**config.mk**
```make
export PLATFORM = ihp-sg13g2
export DESIGN_NAME = gcd_stream_unit_flat
export DESIGN_NICKNAME = d
export VERILOG_FILES = /design/src/rtl/gcd_stream_if.sv /design/src/rtl/gcd_stream_unit.sv /design/src/flat_wrapper.sv
export SDC_FILE = /design/constraint.sdc
export NUM_CORES = 1
export LEC_CHECK = 0
export BUFFER_PORTS_ARGS = -buffer_cell sg13g2_buf_2
export CORE_UTILIZATION = 46
export DETAILED_ROUTE_END_ITERATION = 8
export PLACE_DENSITY = 0.66
export SLEW_MARGIN = 30
export SYNTH_ARGS = -nofsm -noshare
export SYNTH_HDL_FRONTEND = slang
export SYNTH_SLANG_ARGS = --single-unit
```
**constraint.sdc**
```tcl
create_clock -name clk -period 3 [get_ports clk]
set_input_delay 0.75 -clock clk [delete_from_list [all_inputs] [get_ports clk]]
set_output_delay 0.75 -clock clk [all_outputs]
set_load 0.02 [all_outputs]
```
**src/rtl/gcd_stream_if.sv**
```systemverilog
// Operand/result handshake bundle for gcd_stream_unit.
// The master side feeds operands and consumes results; the slave side is the engine.
interface gcd_stream_if #(
    parameter int WIDTH = 32,
    parameter int CNT_W = 16
);
    logic             in_valid;
    logic             in_ready;
    logic [WIDTH-1:0] in_a;
    logic [WIDTH-1:0] in_b;
    logic             out_valid;
    logic             out_ready;
    logic [WIDTH-1:0] out_gcd;
    logic             out_err;
    logic [CNT_W-1:0] out_iters;

    modport master (
        output in_valid, in_a, in_b, out_ready,
        input  in_ready, out_valid, out_gcd, out_err, out_iters
    );

    modport slave (
        input  in_valid, in_a, in_b, out_ready,
        output in_ready, out_valid, out_gcd, out_err, out_iters
    );
endinterface

```
**src/rtl/gcd_stream_unit.sv**
```systemverilog
// Handshaked iterative GCD engine: IDLE -> CALC -> DONE -> IDLE, with a saturating step counter.
// Define GCD_STEIN_EN to use the binary (Stein) step instead of the default subtractive step.
module gcd_stream_unit #(
    parameter int WIDTH = 32,
    parameter int CNT_W = 16
) (
    input  logic         clk,
    input  logic         rst,
    gcd_stream_if.slave  bus
);
    localparam int KW = $clog2(WIDTH + 1);

    typedef enum logic [1:0] {
        S_IDLE = 2'd0,
        S_CALC = 2'd1,
        S_DONE = 2'd2
    } state_t;

    state_t           r_state;
    state_t           w_next_state;
    logic [WIDTH-1:0] r_a;
    logic [WIDTH-1:0] r_b;
    logic [KW-1:0]    r_k;
    logic [CNT_W-1:0] r_iters;
    logic [WIDTH-1:0] r_gcd;
    logic             r_err;
    logic [CNT_W-1:0] r_iters_out;

    logic             w_a_zero;
    logic             w_b_zero;
    logic             w_term;
    logic [WIDTH-1:0] w_result;
    logic [WIDTH-1:0] w_a_nxt;
    logic [WIDTH-1:0] w_b_nxt;
    logic [KW-1:0]    w_k_nxt;
    logic             w_in_ready;
    logic             w_out_valid;

    assign w_a_zero = (r_a == '0);
    assign w_b_zero = (r_b == '0);
    assign w_term   = w_a_zero || w_b_zero || (r_a == r_b);

    always_comb begin
        if (w_a_zero && w_b_zero) begin
            w_result = '0;
        end else if (w_a_zero) begin
            w_result = r_b;
        end else if (w_b_zero) begin
            w_result = r_a;
        end else begin
            w_result = r_a << r_k;
        end
    end

    // One reduction step; only meaningful while neither terminal condition holds.
    always_comb begin
        w_a_nxt = r_a;
        w_b_nxt = r_b;
        w_k_nxt = r_k;
`ifdef GCD_STEIN_EN
        if (!r_a[0] && !r_b[0]) begin
            w_a_nxt = r_a >> 1;
            w_b_nxt = r_b >> 1;
            w_k_nxt = r_k + KW'(1);
        end else if (!r_a[0]) begin
            w_a_nxt = r_a >> 1;
        end else if (!r_b[0]) begin
            w_b_nxt = r_b >> 1;
        end else if (r_a > r_b) begin
            w_a_nxt = r_a - r_b;
        end else begin
            w_b_nxt = r_b - r_a;
        end
`else
        if (r_a > r_b) begin
            w_a_nxt = r_a - r_b;
        end else begin
            w_b_nxt = r_b - r_a;
        end
`endif
    end

    always_ff @(posedge clk or posedge rst) begin
        if (rst) begin
            r_state <= S_IDLE;
        end else begin
            r_state <= w_next_state;
        end
    end

    always_comb begin
        w_next_state = r_state;
        case (r_state)
            S_IDLE:  if (bus.in_valid) w_next_state = S_CALC;
            S_CALC:  if (w_term) w_next_state = S_DONE;
            S_DONE:  if (bus.out_ready) w_next_state = S_IDLE;
            default: w_next_state = S_IDLE;
        endcase
    end

    always_comb begin
        w_in_ready  = 1'b0;
        w_out_valid = 1'b0;
        case (r_state)
            S_IDLE:  w_in_ready  = 1'b1;
            S_DONE:  w_out_valid = 1'b1;
            default: ;
        endcase
    end

    // Result registers change only on the CALC->DONE edge so they stay stable through DONE.
    always_ff @(posedge clk or posedge rst) begin
        if (rst) begin
            r_a         <= '0;
            r_b         <= '0;
            r_k         <= '0;
            r_iters     <= '0;
            r_gcd       <= '0;
            r_err       <= 1'b0;
            r_iters_out <= '0;
        end else begin
            case (r_state)
                S_IDLE: begin
                    if (bus.in_valid) begin
                        r_a     <= bus.in_a;
                        r_b     <= bus.in_b;
                        r_k     <= '0;
                        r_iters <= '0;
                    end
                end
                S_CALC: begin
                    if (w_term) begin
                        r_gcd       <= w_result;
                        r_err       <= w_a_zero && w_b_zero;
                        r_iters_out <= r_iters;
                    end else begin
                        r_a <= w_a_nxt;
                        r_b <= w_b_nxt;
                        r_k <= w_k_nxt;
                        if (r_iters != {CNT_W{1'b1}}) begin
                            r_iters <= r_iters + CNT_W'(1);
                        end
                    end
                end
                default: ;
            endcase
        end
    end

    assign bus.in_ready  = w_in_ready;
    assign bus.out_valid = w_out_valid;
    assign bus.out_gcd   = r_gcd;
    assign bus.out_err   = r_err;
    assign bus.out_iters = r_iters_out;
endmodule

```
**src/flat_wrapper.sv**
```systemverilog
// flat-port wrapper written by rule: the top's interface ports become plain ports
module gcd_stream_unit_flat 
#(
    parameter int WIDTH = 32,
    parameter int CNT_W = 16
)
  (clk, rst, bus_in_valid, bus_in_a, bus_in_b, bus_out_ready, bus_in_ready, bus_out_valid, bus_out_gcd, bus_out_err, bus_out_iters);
  gcd_stream_if #(.WIDTH(WIDTH), .CNT_W(CNT_W)) bus_i ();
  input  logic clk;
  input  logic rst;
  input wire logic [$bits(bus_i.in_valid)-1:0] bus_in_valid;
  input wire logic [$bits(bus_i.in_a)-1:0] bus_in_a;
  input wire logic [$bits(bus_i.in_b)-1:0] bus_in_b;
  input wire logic [$bits(bus_i.out_ready)-1:0] bus_out_ready;
  output wire logic [$bits(bus_i.in_ready)-1:0] bus_in_ready;
  output wire logic [$bits(bus_i.out_valid)-1:0] bus_out_valid;
  output wire logic [$bits(bus_i.out_gcd)-1:0] bus_out_gcd;
  output wire logic [$bits(bus_i.out_err)-1:0] bus_out_err;
  output wire logic [$bits(bus_i.out_iters)-1:0] bus_out_iters;
  assign bus_i.in_valid = bus_in_valid;
  assign bus_i.in_a = bus_in_a;
  assign bus_i.in_b = bus_in_b;
  assign bus_i.out_ready = bus_out_ready;
  assign bus_in_ready = bus_i.in_ready;
  assign bus_out_valid = bus_i.out_valid;
  assign bus_out_gcd = bus_i.out_gcd;
  assign bus_out_err = bus_i.out_err;
  assign bus_out_iters = bus_i.out_iters;
  gcd_stream_unit #(.WIDTH(WIDTH), .CNT_W(CNT_W)) u_core (.clk(clk), .rst(rst), .bus(bus_i));
endmodule
```
# ---- Yosys cells after proc, flatten, opt, wreduce, memory -nomap -nowiden
# Cells that the tools add are included.
dict set report word_totals {
  regBits 131
  inputBits 68
  out_inout_bits 51
  word_cells 54
}
dict set report classes {
  addsub 3
  magnitude_cmp 1
  n_eq_ne 11
  n_mux 20
  reduce_logical 12
}
# cell n
set ops {}
lappend ops {{$mux 32} 8}
lappend ops {{$pmux 32 s2} 2}
lappend ops {{$logic_not 32->1} 2}
lappend ops {{$sub 32x32->32} 2}
lappend ops {{$mux 16} 3}
lappend ops {{$eq 32x32->1} 1}
lappend ops {{$gt 32x32->1} 1}
lappend ops {{$pmux 16 s2} 1}
lappend ops {{$add 16x1->16 const B} 1}
lappend ops {{$ne 16x16->1 const B} 1}
lappend ops {{$reduce_and 4->1} 3}
lappend ops {{$ne 2x2->1 const B} 4}
lappend ops {{$mux 2} 3}
lappend ops {{$ne 2x1->1 const B} 3}
lappend ops {{$pmux 2 s3} 1}
lappend ops {{$reduce_and 3->1} 1}
lappend ops {{$eq 2x1->1 const B} 1}
lappend ops {{$eq 2x2->1 const B} 1}
lappend ops {{$logic_not 2->1} 1}
lappend ops {{$logic_or 1x1->1} 2}
lappend ops {{$mux 1} 2}
lappend ops {{$reduce_and 2->1} 1}
lappend ops {{$reduce_bool 2->1} 1}
lappend ops {{$logic_and 1x1->1} 1}

# ---- Depth between registers and ports, before layout
# Gate-level depths: netlist of run 1.
dict set report depth {
  depth_word 5
  depth_mapped 17
  depth_no_buf 11
}

# ---- Worst setup path after synthesis of run 1
# No wires, ideal clock.
dict set report synth_path {
  kind {register -> register}
  startpoint {register u_core.r_b[15]}
  endpoint {register u_core.r_b[30]}
  setup_time_ps 119
  arrival_ps 1826
  path_slack_ps 1055
  stages_incl_launch_ff 17
  n_path_buf 6
  synth_period_minus_slack_ps 1945
  path_cell_list {dfrbpq_1 -> buf_4 -> nand2b_1 -> buf_4 -> and3_1 -> buf_1 -> nand3b_1 -> buf_1 -> nor4_2 -> nor2_1 -> a21o_2 -> a21o_2 -> buf_8 -> buf_16 -> nor4_2 -> a22oi_1 -> a21o_1}
}
dict set report synth_between {
  elab_chain_cells 5
  elab_cells_between_ends 12
}
# item line
set synth_lines {}
lappend synth_lines {{from (decl)} gcd_stream_unit.sv:22} ;# logic [WIDTH-1:0] r_b;
lappend synth_lines {{from (signal assigned)} gcd_stream_unit.sv:126} ;# r_b <= bus.in_b;
lappend synth_lines {{from (signal assigned)} gcd_stream_unit.sv:138} ;# r_b <= w_b_nxt;
lappend synth_lines {{parallel branches: the longest is 5 deep, another holds $sub 32x32->32} -}
# Several ways; the timed one is not identified. The select of a mux whose other input is x is not followed.
# A chain may end at the register's enable or synchronous reset.

# ---- Final worst setup path of run 1
dict set report layout_path {
  startpoint {register u_core.r_a[16]}
  endpoint {register u_core.r_a[4]}
}
dict set report layout_between {
  elab_chain_cells 5
  elab_cells_between_ends 8
}
# item line
set layout_lines {}
lappend layout_lines {{from (decl)} gcd_stream_unit.sv:21} ;# logic [WIDTH-1:0] r_a;
lappend layout_lines {{from (signal assigned)} gcd_stream_unit.sv:125} ;# r_a <= bus.in_a;
lappend layout_lines {{from (signal assigned)} gcd_stream_unit.sv:137} ;# r_a <= w_a_nxt;
lappend layout_lines {{parallel branches: the longest is 4 deep, another holds $gt 32x32->1} -}
lappend layout_lines {{$reduce_and 4->1 (no line) (*)} -}
# Mark *: on every way between the ends.

==> summary.md, run 1 <==
| Metric | Value |
|---|---|
| Status | `finished with violations` |
| Failing checks | `max-fanout violations` |
| Die area | `58100 sq um` |
| Placed Area | `20400 sq um` |
| Post-route cell area | `21900 sq um` |
| Initial cell density of the core | `46.6%` |
| Tcrit/Tclk final | `91.9%` |
| Worst vdd ir | `8.84 mV` |
| Share of cells above drive strength 1 | `11.5%` |
| Metal3 WL | `22800 um` |
| Initial antenna violation count | `0` |
| Setup CP Type | `flip-flop to flip-flop` |
| Gate Count Post-Synth | `1491` |
| Vias per inst | `6.75` |
| DR WL Metal4 | `2170 um` |
| Max FO, Critical Path | `8` |
| Final Slew Violations | `0` |
| Post-DP HPWL | `38400 um` |
| Core Area | `41900 sq um` |
| Highest clock rate | `363 MHz` |
| First-pass GRT wire length | `74300 um` |
| Endpoints failing hold | `0` |
| Syn Nets | `1559` |
| Post-CTS Resized | `0` |
| Total negative slack | `0 ns` |
| I/O pin cnt | `119` |
| Clock slew at reported path FFs | `0.03 ns` |
| Congestion Overflow GR | `0` |
| Vias in the first global route | `11100` |
| Routed WL | `48800 um` |
| Final setup skew | `0.0213 ns` |
| Mean post-synth cell area | `13.1 sq um` |
| Worst hold-check path type | `flip-flop to flip-flop` |
| Setup violators final | `0` |
| CTS tree | `built` |
| Fin crit period | `2.76 ns` |
| WL Metal2 | `23800 um` |
| Cell row count | `54` |
| Clock sinks | `131` |
| Setup crit start kind | `flip-flop` |
| Post-layout nets | `1738` |
| Cts hold-fix bufs | `0` |
| Sequential share of the synthesized area | `32.8%` |
| DRC Markers | `0` |
| Leading cell type in the layout, fill and taps excluded | `o21ai_1` |
| Static leakage | `1370 nW` |
| Post-synthesis cell area | `19500 sq um` |
| DP Worst Slack | `0.356 ns` |
| Crit end category | `flip-flop` |
| Pwr dens | `587 nW/um^2` |
| RSZ-0062 raised after global routing | `false` |
| N_taps | `0` |
| CTS Buf Count | `49` |
| Fillers | `2479` |
| Clk buf depth | `3` |
| Die W | `241 um` |
| Final ANT Viol Nets | `0` |
| Commonest cells after routing, fill and taps aside | `210 x o21ai_1, 156 x buf_1, 131 x dfrbpq_1` |
| Max layer used | `Metal5` |
| Post-CTS setup buffer count | `0` |
| Worst Path Arrival | `2.99 ns` |
| Netlist cell types | `39` |
| Critical path required time | `3.24 ns` |
| Yosys reg bits | `131` |
| First-pass DRT Iterations | `5` |
| Wire per inst | `29.2 um` |
| Hold WS | `0.280 ns` |
| Max-cap violations | `0` |
| Commonest register cell after synthesis | `dfrbpq_1` |
| Synthesis Warnings | `1` |
| N_diodes | `0` |
| Pwr Total | `12.9 mW` |
| Worst Tran Pin Value | `0.720 ns` |
| Root Driver | `buf_8` |
| Pins over their fanout limit | `1` |
| Fin worst setup slack | `0.244 ns` |
| Largest net degree at the start of global routing | `17` |
| GRT Util Overall | `10.9%` |
| Die Height | `241 um` |
| Final GP Congestion | `0.527` |
| Slew headroom | `71.3%` |
| Area grow syn2layout | `12.2%` |
| DR iter-0 viols | `726` |
| Port Buffer Count | `118` |
| Clock Latency Late Sink | `0.38 ns` |
| Routed vias | `11300` |
| H-tree levels | `5` |
metrics by stage:
stage | util [%] | std cells
3_5_place_dp | 48.6 | 1619
6_report | 52.3 | 1671
3_3_place_gp | 48.6 | 1619
4_1_cts | 52.3 | 1671
2_1_floorplan | - | 1491
5_1_grt | 52.3 | 1671
state kept, by name, summed over array words and instances (netlist names):
signal / count
u_core.bus.out_gcd: 32
u_core.r_a: 32
u_core.r_b: 32
u_core.bus.out_iters: 16
u_core.r_iters: 16
u_core.r_state: 2
u_core.bus.out_err: 1
synth_stat cells (22+ instances only):
master    number  area, sq um
o21ai_1      210         1910
dfrbpq_1     131         6420
nand2_1      128          929
a21oi_1      121         1100
nor2_1        92          668
buf_1         85          617
nand3_1       69          626
inv_1         63          343
a22oi_1       56          608
xnor2_1       55          798
nand2b_1      54          490
nor2b_1       51          463
buf_2         43          390
nor4_1        42          457
nor3_1        37          336
nand4_1       31          337
and2_1        29          263
mux2_1        28          508
a21o_1        26          330
and3_1        22          279
logic make-up (layout without fill, tap and decap cells):
group | after synthesis | count (layout) | share of synthesized area (%)
XOR/XNOR | 70 | 70 | 5.20
multiplexers | 28 | 28 | 2.60
AO/OA/AOI/OAI | 431 | 431 | 21.5
flip-flops | 131 | 131 | 32.8
AND/OR/NAND/NOR | 616 | 616 | 28.9
buffers and inverters | 215 | 395 | 8.94
layer usage:
| layer | track usage, % | up-vias |
|---|---|---|
| Metal1 | - | 5678 |
| Metal5 | 0 | - |
| Metal4 | 0.541 | 4 |
| Metal3 | 18.2 | 293 |
| Metal2 | 25.5 | 5312 |
power by group:
group | switching [mW] | internal (mW) | total (mW)
clock network | 0.684 | 1.58 | 2.27
logic | 4.30 | 2.68 | 6.99
registers | 0.468 | 3.15 | 3.61
path summary, 6_finish.rpt:
kind | start | endpoint | slack [ns] | cells after the start
worst max-delay path | u_core.r_a[16]$_DFFE_PP0P_ | u_core.r_a[4]$_DFFE_PP0P_ | 0.24 | 12
worst min-delay path | u_core.bus.out_gcd[7]$_DFFE_PP0P_ | u_core.bus.out_gcd[7]$_DFFE_PP0P_ | 0.28 | 2
worst max register to register | u_core.r_a[16]$_DFFE_PP0P_ | u_core.r_a[4]$_DFFE_PP0P_ | 0.24 | 12
min in group asynchronous | rst | u_core.bus.out_gcd[1]$_DFFE_PP0P_ | 0.71 | 2
worst min register to register | u_core.bus.out_gcd[7]$_DFFE_PP0P_ | u_core.bus.out_gcd[7]$_DFFE_PP0P_ | 0.28 | 2
max in group asynchronous | rst | u_core.r_a[1]$_DFFE_PP0P_ | 1.48 | 5
area by class of cell:
class                   count  area [sq um]  share of cell area (%)
clock buffers              49          1500                    6.86
clock inverters             3          16.3                  0.0745
inverters                  63           345                    1.57
multi-input cells        1145         11400                    51.9
flip-flops and latches    131          6420                    29.3
repair buffers            280          2260                    10.3
critical path, stage by stage (launching register included):
cell      delay [ns]
dfrbpq_1        0.25
nor2b_1         0.33
a221oi_1        0.15
a221oi_1        0.32
a21oi_1         0.14
o21ai_1         0.07
a221oi_1        0.13
and2_1          0.14
o21ai_1         0.45
buf_2           0.24
buf_1           0.22
o21ai_1         0.09
a22oi_1         0.10
No activity file was read; power rests on OpenSTA's default activity.
==> run 2: changes to the inputs <==
Settings changed: PLACE_DENSITY 0.66 to 0.64, RECOVER_POWER from default to 25.
Clock period 3 ns to 3.07 ns, I/O delays scaled along.
==> run 2 against run 1 <==
  * The flow still finishes with violations (max-fanout violations)
  * Global-route usage is 0.18 points higher
  * Clock skew decreased by 0.014 ns
  * Sequential share of layout area up 0.058 points
  * Critical endpoint unchanged
  * Highest routed layer unchanged
  * Combinational power is 2% lower
  * Routed wire length is 1.6% higher
  * Cell area decreased by 0.20%
  * First-iteration DRC count grew 0.41%
  * Clock power shrank 2%
  * Total power is 2.0% lower
==> summary.md, run 2 (synthesis results as in run 1) <==
| Metric | Value |
|---|---|
| Max-cap violations | `0 (unchanged)` |
| Worst Path Arrival | `2.89 ns (-0.10 ns)` |
| Fin util | `52.2% (-0.10 points)` |
| Die area | `58100 sq um (unchanged)` |
| Final Slew Violations | `0 (unchanged)` |
| Clock sinks | `131 (unchanged)` |
| Area grow syn2layout | `11.9%` |
| Die Height | `241 um (unchanged)` |
| DR WL Metal4 | `2420 um (+12%)` |
| Routed WL | `49600 um (+1.6%)` |
| Placed instance count | `1614 (-0.31%)` |
| DRC Markers | `0 (unchanged)` |
| Cts hold-fix bufs | `0 (unchanged)` |
| Setup CP Type | `flip-flop to flip-flop` |
| FF+latch area | `6420 sq um (unchanged)` |
| WL Metal2 | `24200 um (+1.9%)` |
| Max FO, Critical Path | `8 (unchanged)` |
| I/O pin cnt | `119 (unchanged)` |
| Clock slew at reported path FFs | `0.03 ns (about the same)` |
| CP max stage cell | `o21ai_1` |
| Multi-input logic area | `11400 sq um (unchanged)` |
| Final setup skew | `0.00711 ns (-0.0142 ns)` |
| Slew headroom | `78.5% (+7.2 points)` |
| Family with the most delay on the worst path | `compound AO/OA/AOI/OAI gates` |
| CP most frequent cell | `o21ai_1` |
| Worst path cell trace | `buf_1 -> nor2b_1 -> a21oi_2 -> o21ai_1 -> o21ai_1 -> o21ai_1 -> a221oi_1 -> and2_1 -> o21ai_1 -> buf_1 -> buf_1 -> o21ai_1 -> a22oi_1` |
| Post-CTS setup buffer count | `0 (unchanged)` |
| Crit end category | `flip-flop` |
| Core Area | `41900 sq um (unchanged)` |
| Setup crit start kind | `flip-flop` |
| Critical path required time | `3.31 ns (+0.07 ns)` |
| Routed vias | `11300 (+0.35%)` |
| Post-DP HPWL | `39100 um (+1.8%)` |
| Initial antenna violation count | `0 (unchanged)` |
| Post-layout nets | `1733 (-0.29%)` |
| CTS tree | `built` |
| Post-CTS Resized | `0 (unchanged)` |
| Tcrit/Tclk final | `86.6% (-5.3 points)` |
| Commonest cells after routing, fill and taps aside | `210 x o21ai_1, 154 x buf_1, 131 x dfrbpq_1` |
| Critical Path Max Stage Delay | `0.41 ns (-0.04 ns)` |
| First-pass DRT Iterations | `5 (unchanged)` |
| Vias in the first global route | `11100 (+0.46%)` |
| Pwr dens | `576 nW/um^2 (-1.8%)` |
| DR iter-0 viols | `729 (+0.41%)` |
| Clock Latency Late Sink | `0.37 ns (about the same)` |
| GRT Util Overall | `11.1% (+0.18 points)` |
| Pins over their fanout limit | `1 (unchanged)` |
| First-pass GRT wire length | `75700 um (+1.9%)` |
| Endpoints failing hold | `0 (unchanged)` |
| Fillers | `2498 (+0.77%)` |
| Critical path buffer and inverter count | `3 (+1)` |
| Die W | `241 um (unchanged)` |
| CTS Buf Count | `49 (unchanged)` |
| N_taps | `0 (unchanged)` |
| Wire per inst | `29.8 um (+1.9%)` |
| Share of cells above drive strength 1 | `11.3% (-0.21 points)` |
| Fin crit period | `2.66 ns (-0.0980 ns)` |
| Final std cells w/o fill | `1666 (-0.30%)` |
| Leading cell type in the layout, fill and taps excluded | `o21ai_1` |
| RSZ-0062 raised after global routing | `false` |
| Largest net degree at the start of global routing | `17 (unchanged)` |
| Root Driver | `buf_8` |
| Final ANT Viol Nets | `0 (unchanged)` |
| Static leakage | `1360 nW (-0.12%)` |
| Initial cell density of the core | `46.6% (unchanged)` |
| Highest clock rate | `376 MHz (+3.7%)` |
| Failing checks | `max-fanout violations` |
| Metal3 WL | `22900 um (+0.36%)` |
| H-tree levels | `5 (unchanged)` |
| Vias per inst | `6.80 (+0.65%)` |
| Setup violators final | `0 (unchanged)` |
| Worst hold-check path type | `flip-flop to flip-flop` |
| N_diodes | `0 (unchanged)` |
| Status | `finished with violations` |
| Total negative slack | `0 ns (unchanged)` |
| Worst vdd ir | `12.6 mV (+43%)` |
| Clk buf depth | `3 (unchanged)` |
| Cell row count | `54 (unchanged)` |
| Port Buffer Count | `118 (unchanged)` |
| Congestion Overflow GR | `0 (unchanged)` |
| Final GP Congestion | `0.509 (-3.4%)` |
| Worst Tran Pin Value | `0.540 ns (-0.180 ns)` |
==> run 2: per-layer routing <==
metal / vias to the layer above / part of all wire (%) / GRT usage (%)
Metal5: - / 0.012 / 0
Metal4: 4 / 4.9 / 0.211
Metal3: 413 / 46 / 18.4
Metal2: 5250 / 49 / 26.4
Metal1: 5659 / - / -
==> run 2: stage by stage <==
stage | area [sq um] | setup WS [ns] | hold WS, ns | power (mW)
detailed placement | 20400 | 0.486 | 0.275 | 10.2
CTS | 21900 | 0.456 | 0.282 | 12.5
floorplan | 19500 | 0.949 | 0.270 | 8.87
global placement | 20400 | 0.523 | 0.272 | 10.1
finish | 21900 | 0.412 | 0.278 | 12.6
global route | 21900 | 0.131 | 0.291 | 13.5
==> run 2: worst reg2reg max path, stage delays in order (launching register included) <==
cell and delay, ns:
dfrbpq_1 0.20, buf_1 0.14, nor2b_1 0.16, a21oi_2 0.08, o21ai_1 0.14, o21ai_1 0.17
o21ai_1 0.41, a221oi_1 0.21, and2_1 0.14, o21ai_1 0.22, buf_1 0.25, buf_1 0.22
o21ai_1 0.08, a22oi_1 0.10
==> run 2: cell type report <==
class	instances	share of cell area, %
multi-input combinational	1145	52.0
sequential	131	29.3
timing repair buffer	275	10.1
clock buffer	49	6.88
inverter	63	1.57
clock inverter	3	0.0746
==> run 2: worst paths after layout <==
check / from / to / slack [ns] / cells after the start
max: u_core.r_b[1]$_DFFE_PP0P_ / u_core.r_a[4]$_DFFE_PP0P_ / 0.41 / 13
min: u_core.bus.out_gcd[27]$_DFFE_PP0P_ / u_core.bus.out_gcd[27]$_DFFE_PP0P_ / 0.28 / 2
max reg2reg: u_core.r_b[1]$_DFFE_PP0P_ / u_core.r_a[4]$_DFFE_PP0P_ / 0.41 / 13
min reg2reg: u_core.bus.out_gcd[27]$_DFFE_PP0P_ / u_core.bus.out_gcd[27]$_DFFE_PP0P_ / 0.28 / 2
max in group asynchronous: rst / u_core.bus.out_gcd[15]$_DFFE_PP0P_ / 1.62 / 5
min in group asynchronous: rst / u_core.r_b[0]$_DFFE_PP0P_ / 1.01 / 3
==> run 2: power breakdown <==
group | total (mW) | internal (mW) | switching (mW)
registers | 3.52 | 3.07 | 0.442
logic | 6.86 | 2.61 | 4.26
clock network | 2.23 | 1.55 | 0.682
total | 12.6 | 7.23 | 5.38
==> run 3: changes to the inputs <==
Settings changed: RECOVER_POWER 25 to default.
==> run 3 against run 2 <==
  * Via count hardly changed
  * Hold slack stayed put
  * The run still ends with max-fanout violations unresolved
  * Routed wire length hardly changed
  * Cell area hardly changed
  * First-iteration DRC count stayed put
  * Die area stayed put
==> summary.md, run 3 (synthesis results as in run 1) <==
| Metric | Value |
|---|---|
| Root Driver | `buf_8` |
| Final Slew Violations | `0 (unchanged)` |
| Highest clock rate | `376 MHz (about the same)` |
| FF-to-FF path depth | `13 (unchanged)` |
| Worst setup path endpoint | `u_core.r_a[4]$_DFFE_PP0P_` |
| N_diodes | `0 (unchanged)` |
| Post-DP HPWL | `39100 um (unchanged)` |
| Area grow syn2layout | `11.9% (about the same)` |
| N_taps | `0 (unchanged)` |
| First-pass DRT Iterations | `5 (unchanged)` |
| Post-CTS Resized | `0 (unchanged)` |
| Cell row count | `54 (unchanged)` |
| Vias in the first global route | `11100 (unchanged)` |
| Fin crit period | `2.66 ns (-0.000277 ns)` |
| Die W | `241 um (unchanged)` |
| Tcrit/Tclk final | `86.6% (about the same)` |
| Final setup skew | `0.00711 ns (unchanged)` |
| Routed WL | `49600 um (about the same)` |
| Final ANT Viol Nets | `0 (unchanged)` |
| Setup CP Type | `flip-flop to flip-flop` |
| Static leakage | `1360 nW (about the same)` |
| Final GP Congestion | `0.509 (unchanged)` |
| Clock Latency Late Sink | `0.37 ns (about the same)` |
| Vias per inst | `6.80 (about the same)` |
| CTS tree | `built` |
| Commonest cells after routing, fill and taps aside | `210 x o21ai_1, 154 x buf_1, 131 x dfrbpq_1` |
| Setup violators final | `0 (unchanged)` |
| Wire per inst | `29.8 um (about the same)` |
| FF+latch area | `6420 sq um (unchanged)` |
| Status | `finished with violations` |
| Largest net degree at the start of global routing | `17 (unchanged)` |
| R2R Path Start | `u_core.r_b[1]$_DFFE_PP0P_` |
| Max-cap violations | `0 (unchanged)` |
| Routed vias | `11300 (+0.018%)` |
| Congestion Overflow GR | `0 (unchanged)` |
| DP Worst Slack | `0.486 ns (unchanged)` |
| Core Area | `41900 sq um (unchanged)` |
| Clock sinks | `131 (unchanged)` |
| Worst Tran Pin Value | `0.540 ns (unchanged)` |
| Initial antenna violation count | `0 (unchanged)` |
| Pins over their fanout limit | `1 (unchanged)` |
| Total negative slack | `0 ns (unchanged)` |
| Clock slew at reported path FFs | `0.03 ns (about the same)` |
| Setup crit start kind | `flip-flop` |
| GRT Util Overall | `11.1% (unchanged)` |
| Fin worst setup slack | `0.412 ns (+0.000277 ns)` |
| Hold WS | `0.278 ns (unchanged)` |
| CP Launch Point | `u_core.r_b[1]$_DFFE_PP0P_` |
| Max FO, Critical Path | `8 (unchanged)` |
| Clk buf depth | `3 (unchanged)` |
| Pwr dens | `576 nW/um^2 (about the same)` |
| Post-layout nets | `1733 (unchanged)` |
| Post-CTS setup buffer count | `0 (unchanged)` |
| Fin util | `52.2% (about the same)` |
| RR Endpoint | `u_core.r_a[4]$_DFFE_PP0P_` |
| Worst Path Arrival | `2.89 ns (about the same)` |
| DR iter-0 viols | `729 (unchanged)` |
| First-pass GRT wire length | `75700 um (unchanged)` |
| Worst hold-check path type | `flip-flop to flip-flop` |
| Fillers | `2499 (+0.040%)` |
| Cts hold-fix bufs | `0 (unchanged)` |
| Port Buffer Count | `118 (unchanged)` |
| Die area | `58100 sq um (unchanged)` |
| Endpoints failing hold | `0 (unchanged)` |
| Crit end category | `flip-flop` |
| H-tree levels | `5 (unchanged)` |
| Worst vdd ir | `12.6 mV (unchanged)` |
| Failing checks | `max-fanout violations` |
| Pwr Total | `12.6 mW (about the same)` |
| Share of cells above drive strength 1 | `11.4% (+0.060 points)` |
| RSZ-0062 raised after global routing | `false` |
| DRC Markers | `0 (unchanged)` |
| I/O pin cnt | `119 (unchanged)` |
| Setup slack, reg-to-reg | `0.41 ns (about the same)` |
| Initial cell density of the core | `46.6% (unchanged)` |
| Multi-input logic area | `11400 sq um (unchanged)` |
| Leading cell type in the layout, fill and taps excluded | `o21ai_1` |
| CTS Buf Count | `49 (unchanged)` |
| Critical path required time | `3.31 ns (about the same)` |
| Die Height | `241 um (unchanged)` |
| Slew headroom | `78.5% (unchanged)` |
## run 3: changes by cell type in the layout (fill, tap and decap cells not counted)
cell / previous run / this run
inv_1: 66 / 65
inv_2: 0 / 1
## run 3: metal layers
metal / up-vias / routed length, um / track usage, %
Metal1: 5659 / - / -
Metal2: 5252 / 24200 / 26.4
Metal3: 413 / 22900 / 18.4
Metal4: 4 / 2420 / 0.211
Metal5: - / 6 / 0
## run 3: worst min-delay path by stage
stage,endpoint,from,slack (ns),cells after the start
after global routing,u_core.bus.out_gcd[3]$_DFFE_PP0P_,u_core.bus.out_gcd[3]$_DFFE_PP0P_,0.29,2
after CTS,u_core.bus.out_gcd[27]$_DFFE_PP0P_,u_core.bus.out_gcd[27]$_DFFE_PP0P_,0.28,2
final,u_core.bus.out_gcd[27]$_DFFE_PP0P_,u_core.bus.out_gcd[27]$_DFFE_PP0P_,0.28,2
after detailed placement,u_core.bus.out_gcd[1]$_DFFE_PP0P_,u_core.bus.out_gcd[1]$_DFFE_PP0P_,0.27,2
after floorplan,u_core.r_iters[15]$_DFFE_PP0P_,u_core.r_iters[15]$_DFFE_PP0P_,0.27,2
after global placement,u_core.bus.out_gcd[18]$_DFFE_PP0P_,u_core.bus.out_gcd[18]$_DFFE_PP0P_,0.27,2
## run 3: critical path: stages, from the launching register on
cell and delay, ns:
dfrbpq_1 0.20, buf_1 0.14, nor2b_1 0.16, a21oi_2 0.08
o21ai_1 0.14, o21ai_1 0.17, o21ai_1 0.41, a221oi_1 0.21
and2_1 0.14, o21ai_1 0.22, buf_1 0.25, buf_1 0.22
o21ai_1 0.08, a22oi_1 0.10
## run 3: per-stage QoR
stage / area [sq um] / cells
final: 21900 / 1666
after floorplan: 19500 / 1491
after global placement: 20400 / 1614
after detailed placement: 20400 / 1614
after CTS: 21900 / 1666
after global routing: 21900 / 1666
## run 3: layout make-up
class	instances	area share, %
clock buffer	49	6.88
inverter	63	1.58
timing repair buffer	275	10.1
sequential	131	29.3
clock inverter	3	0.0746
multi-input combinational	1145	52.0
## run 3: report_power, final
group | switching [mW] | internal (mW)
Combinational | 4.26 | 2.61
Clock | 0.682 | 1.55
Sequential | 0.442 | 3.07
Total | 5.38 | 7.23
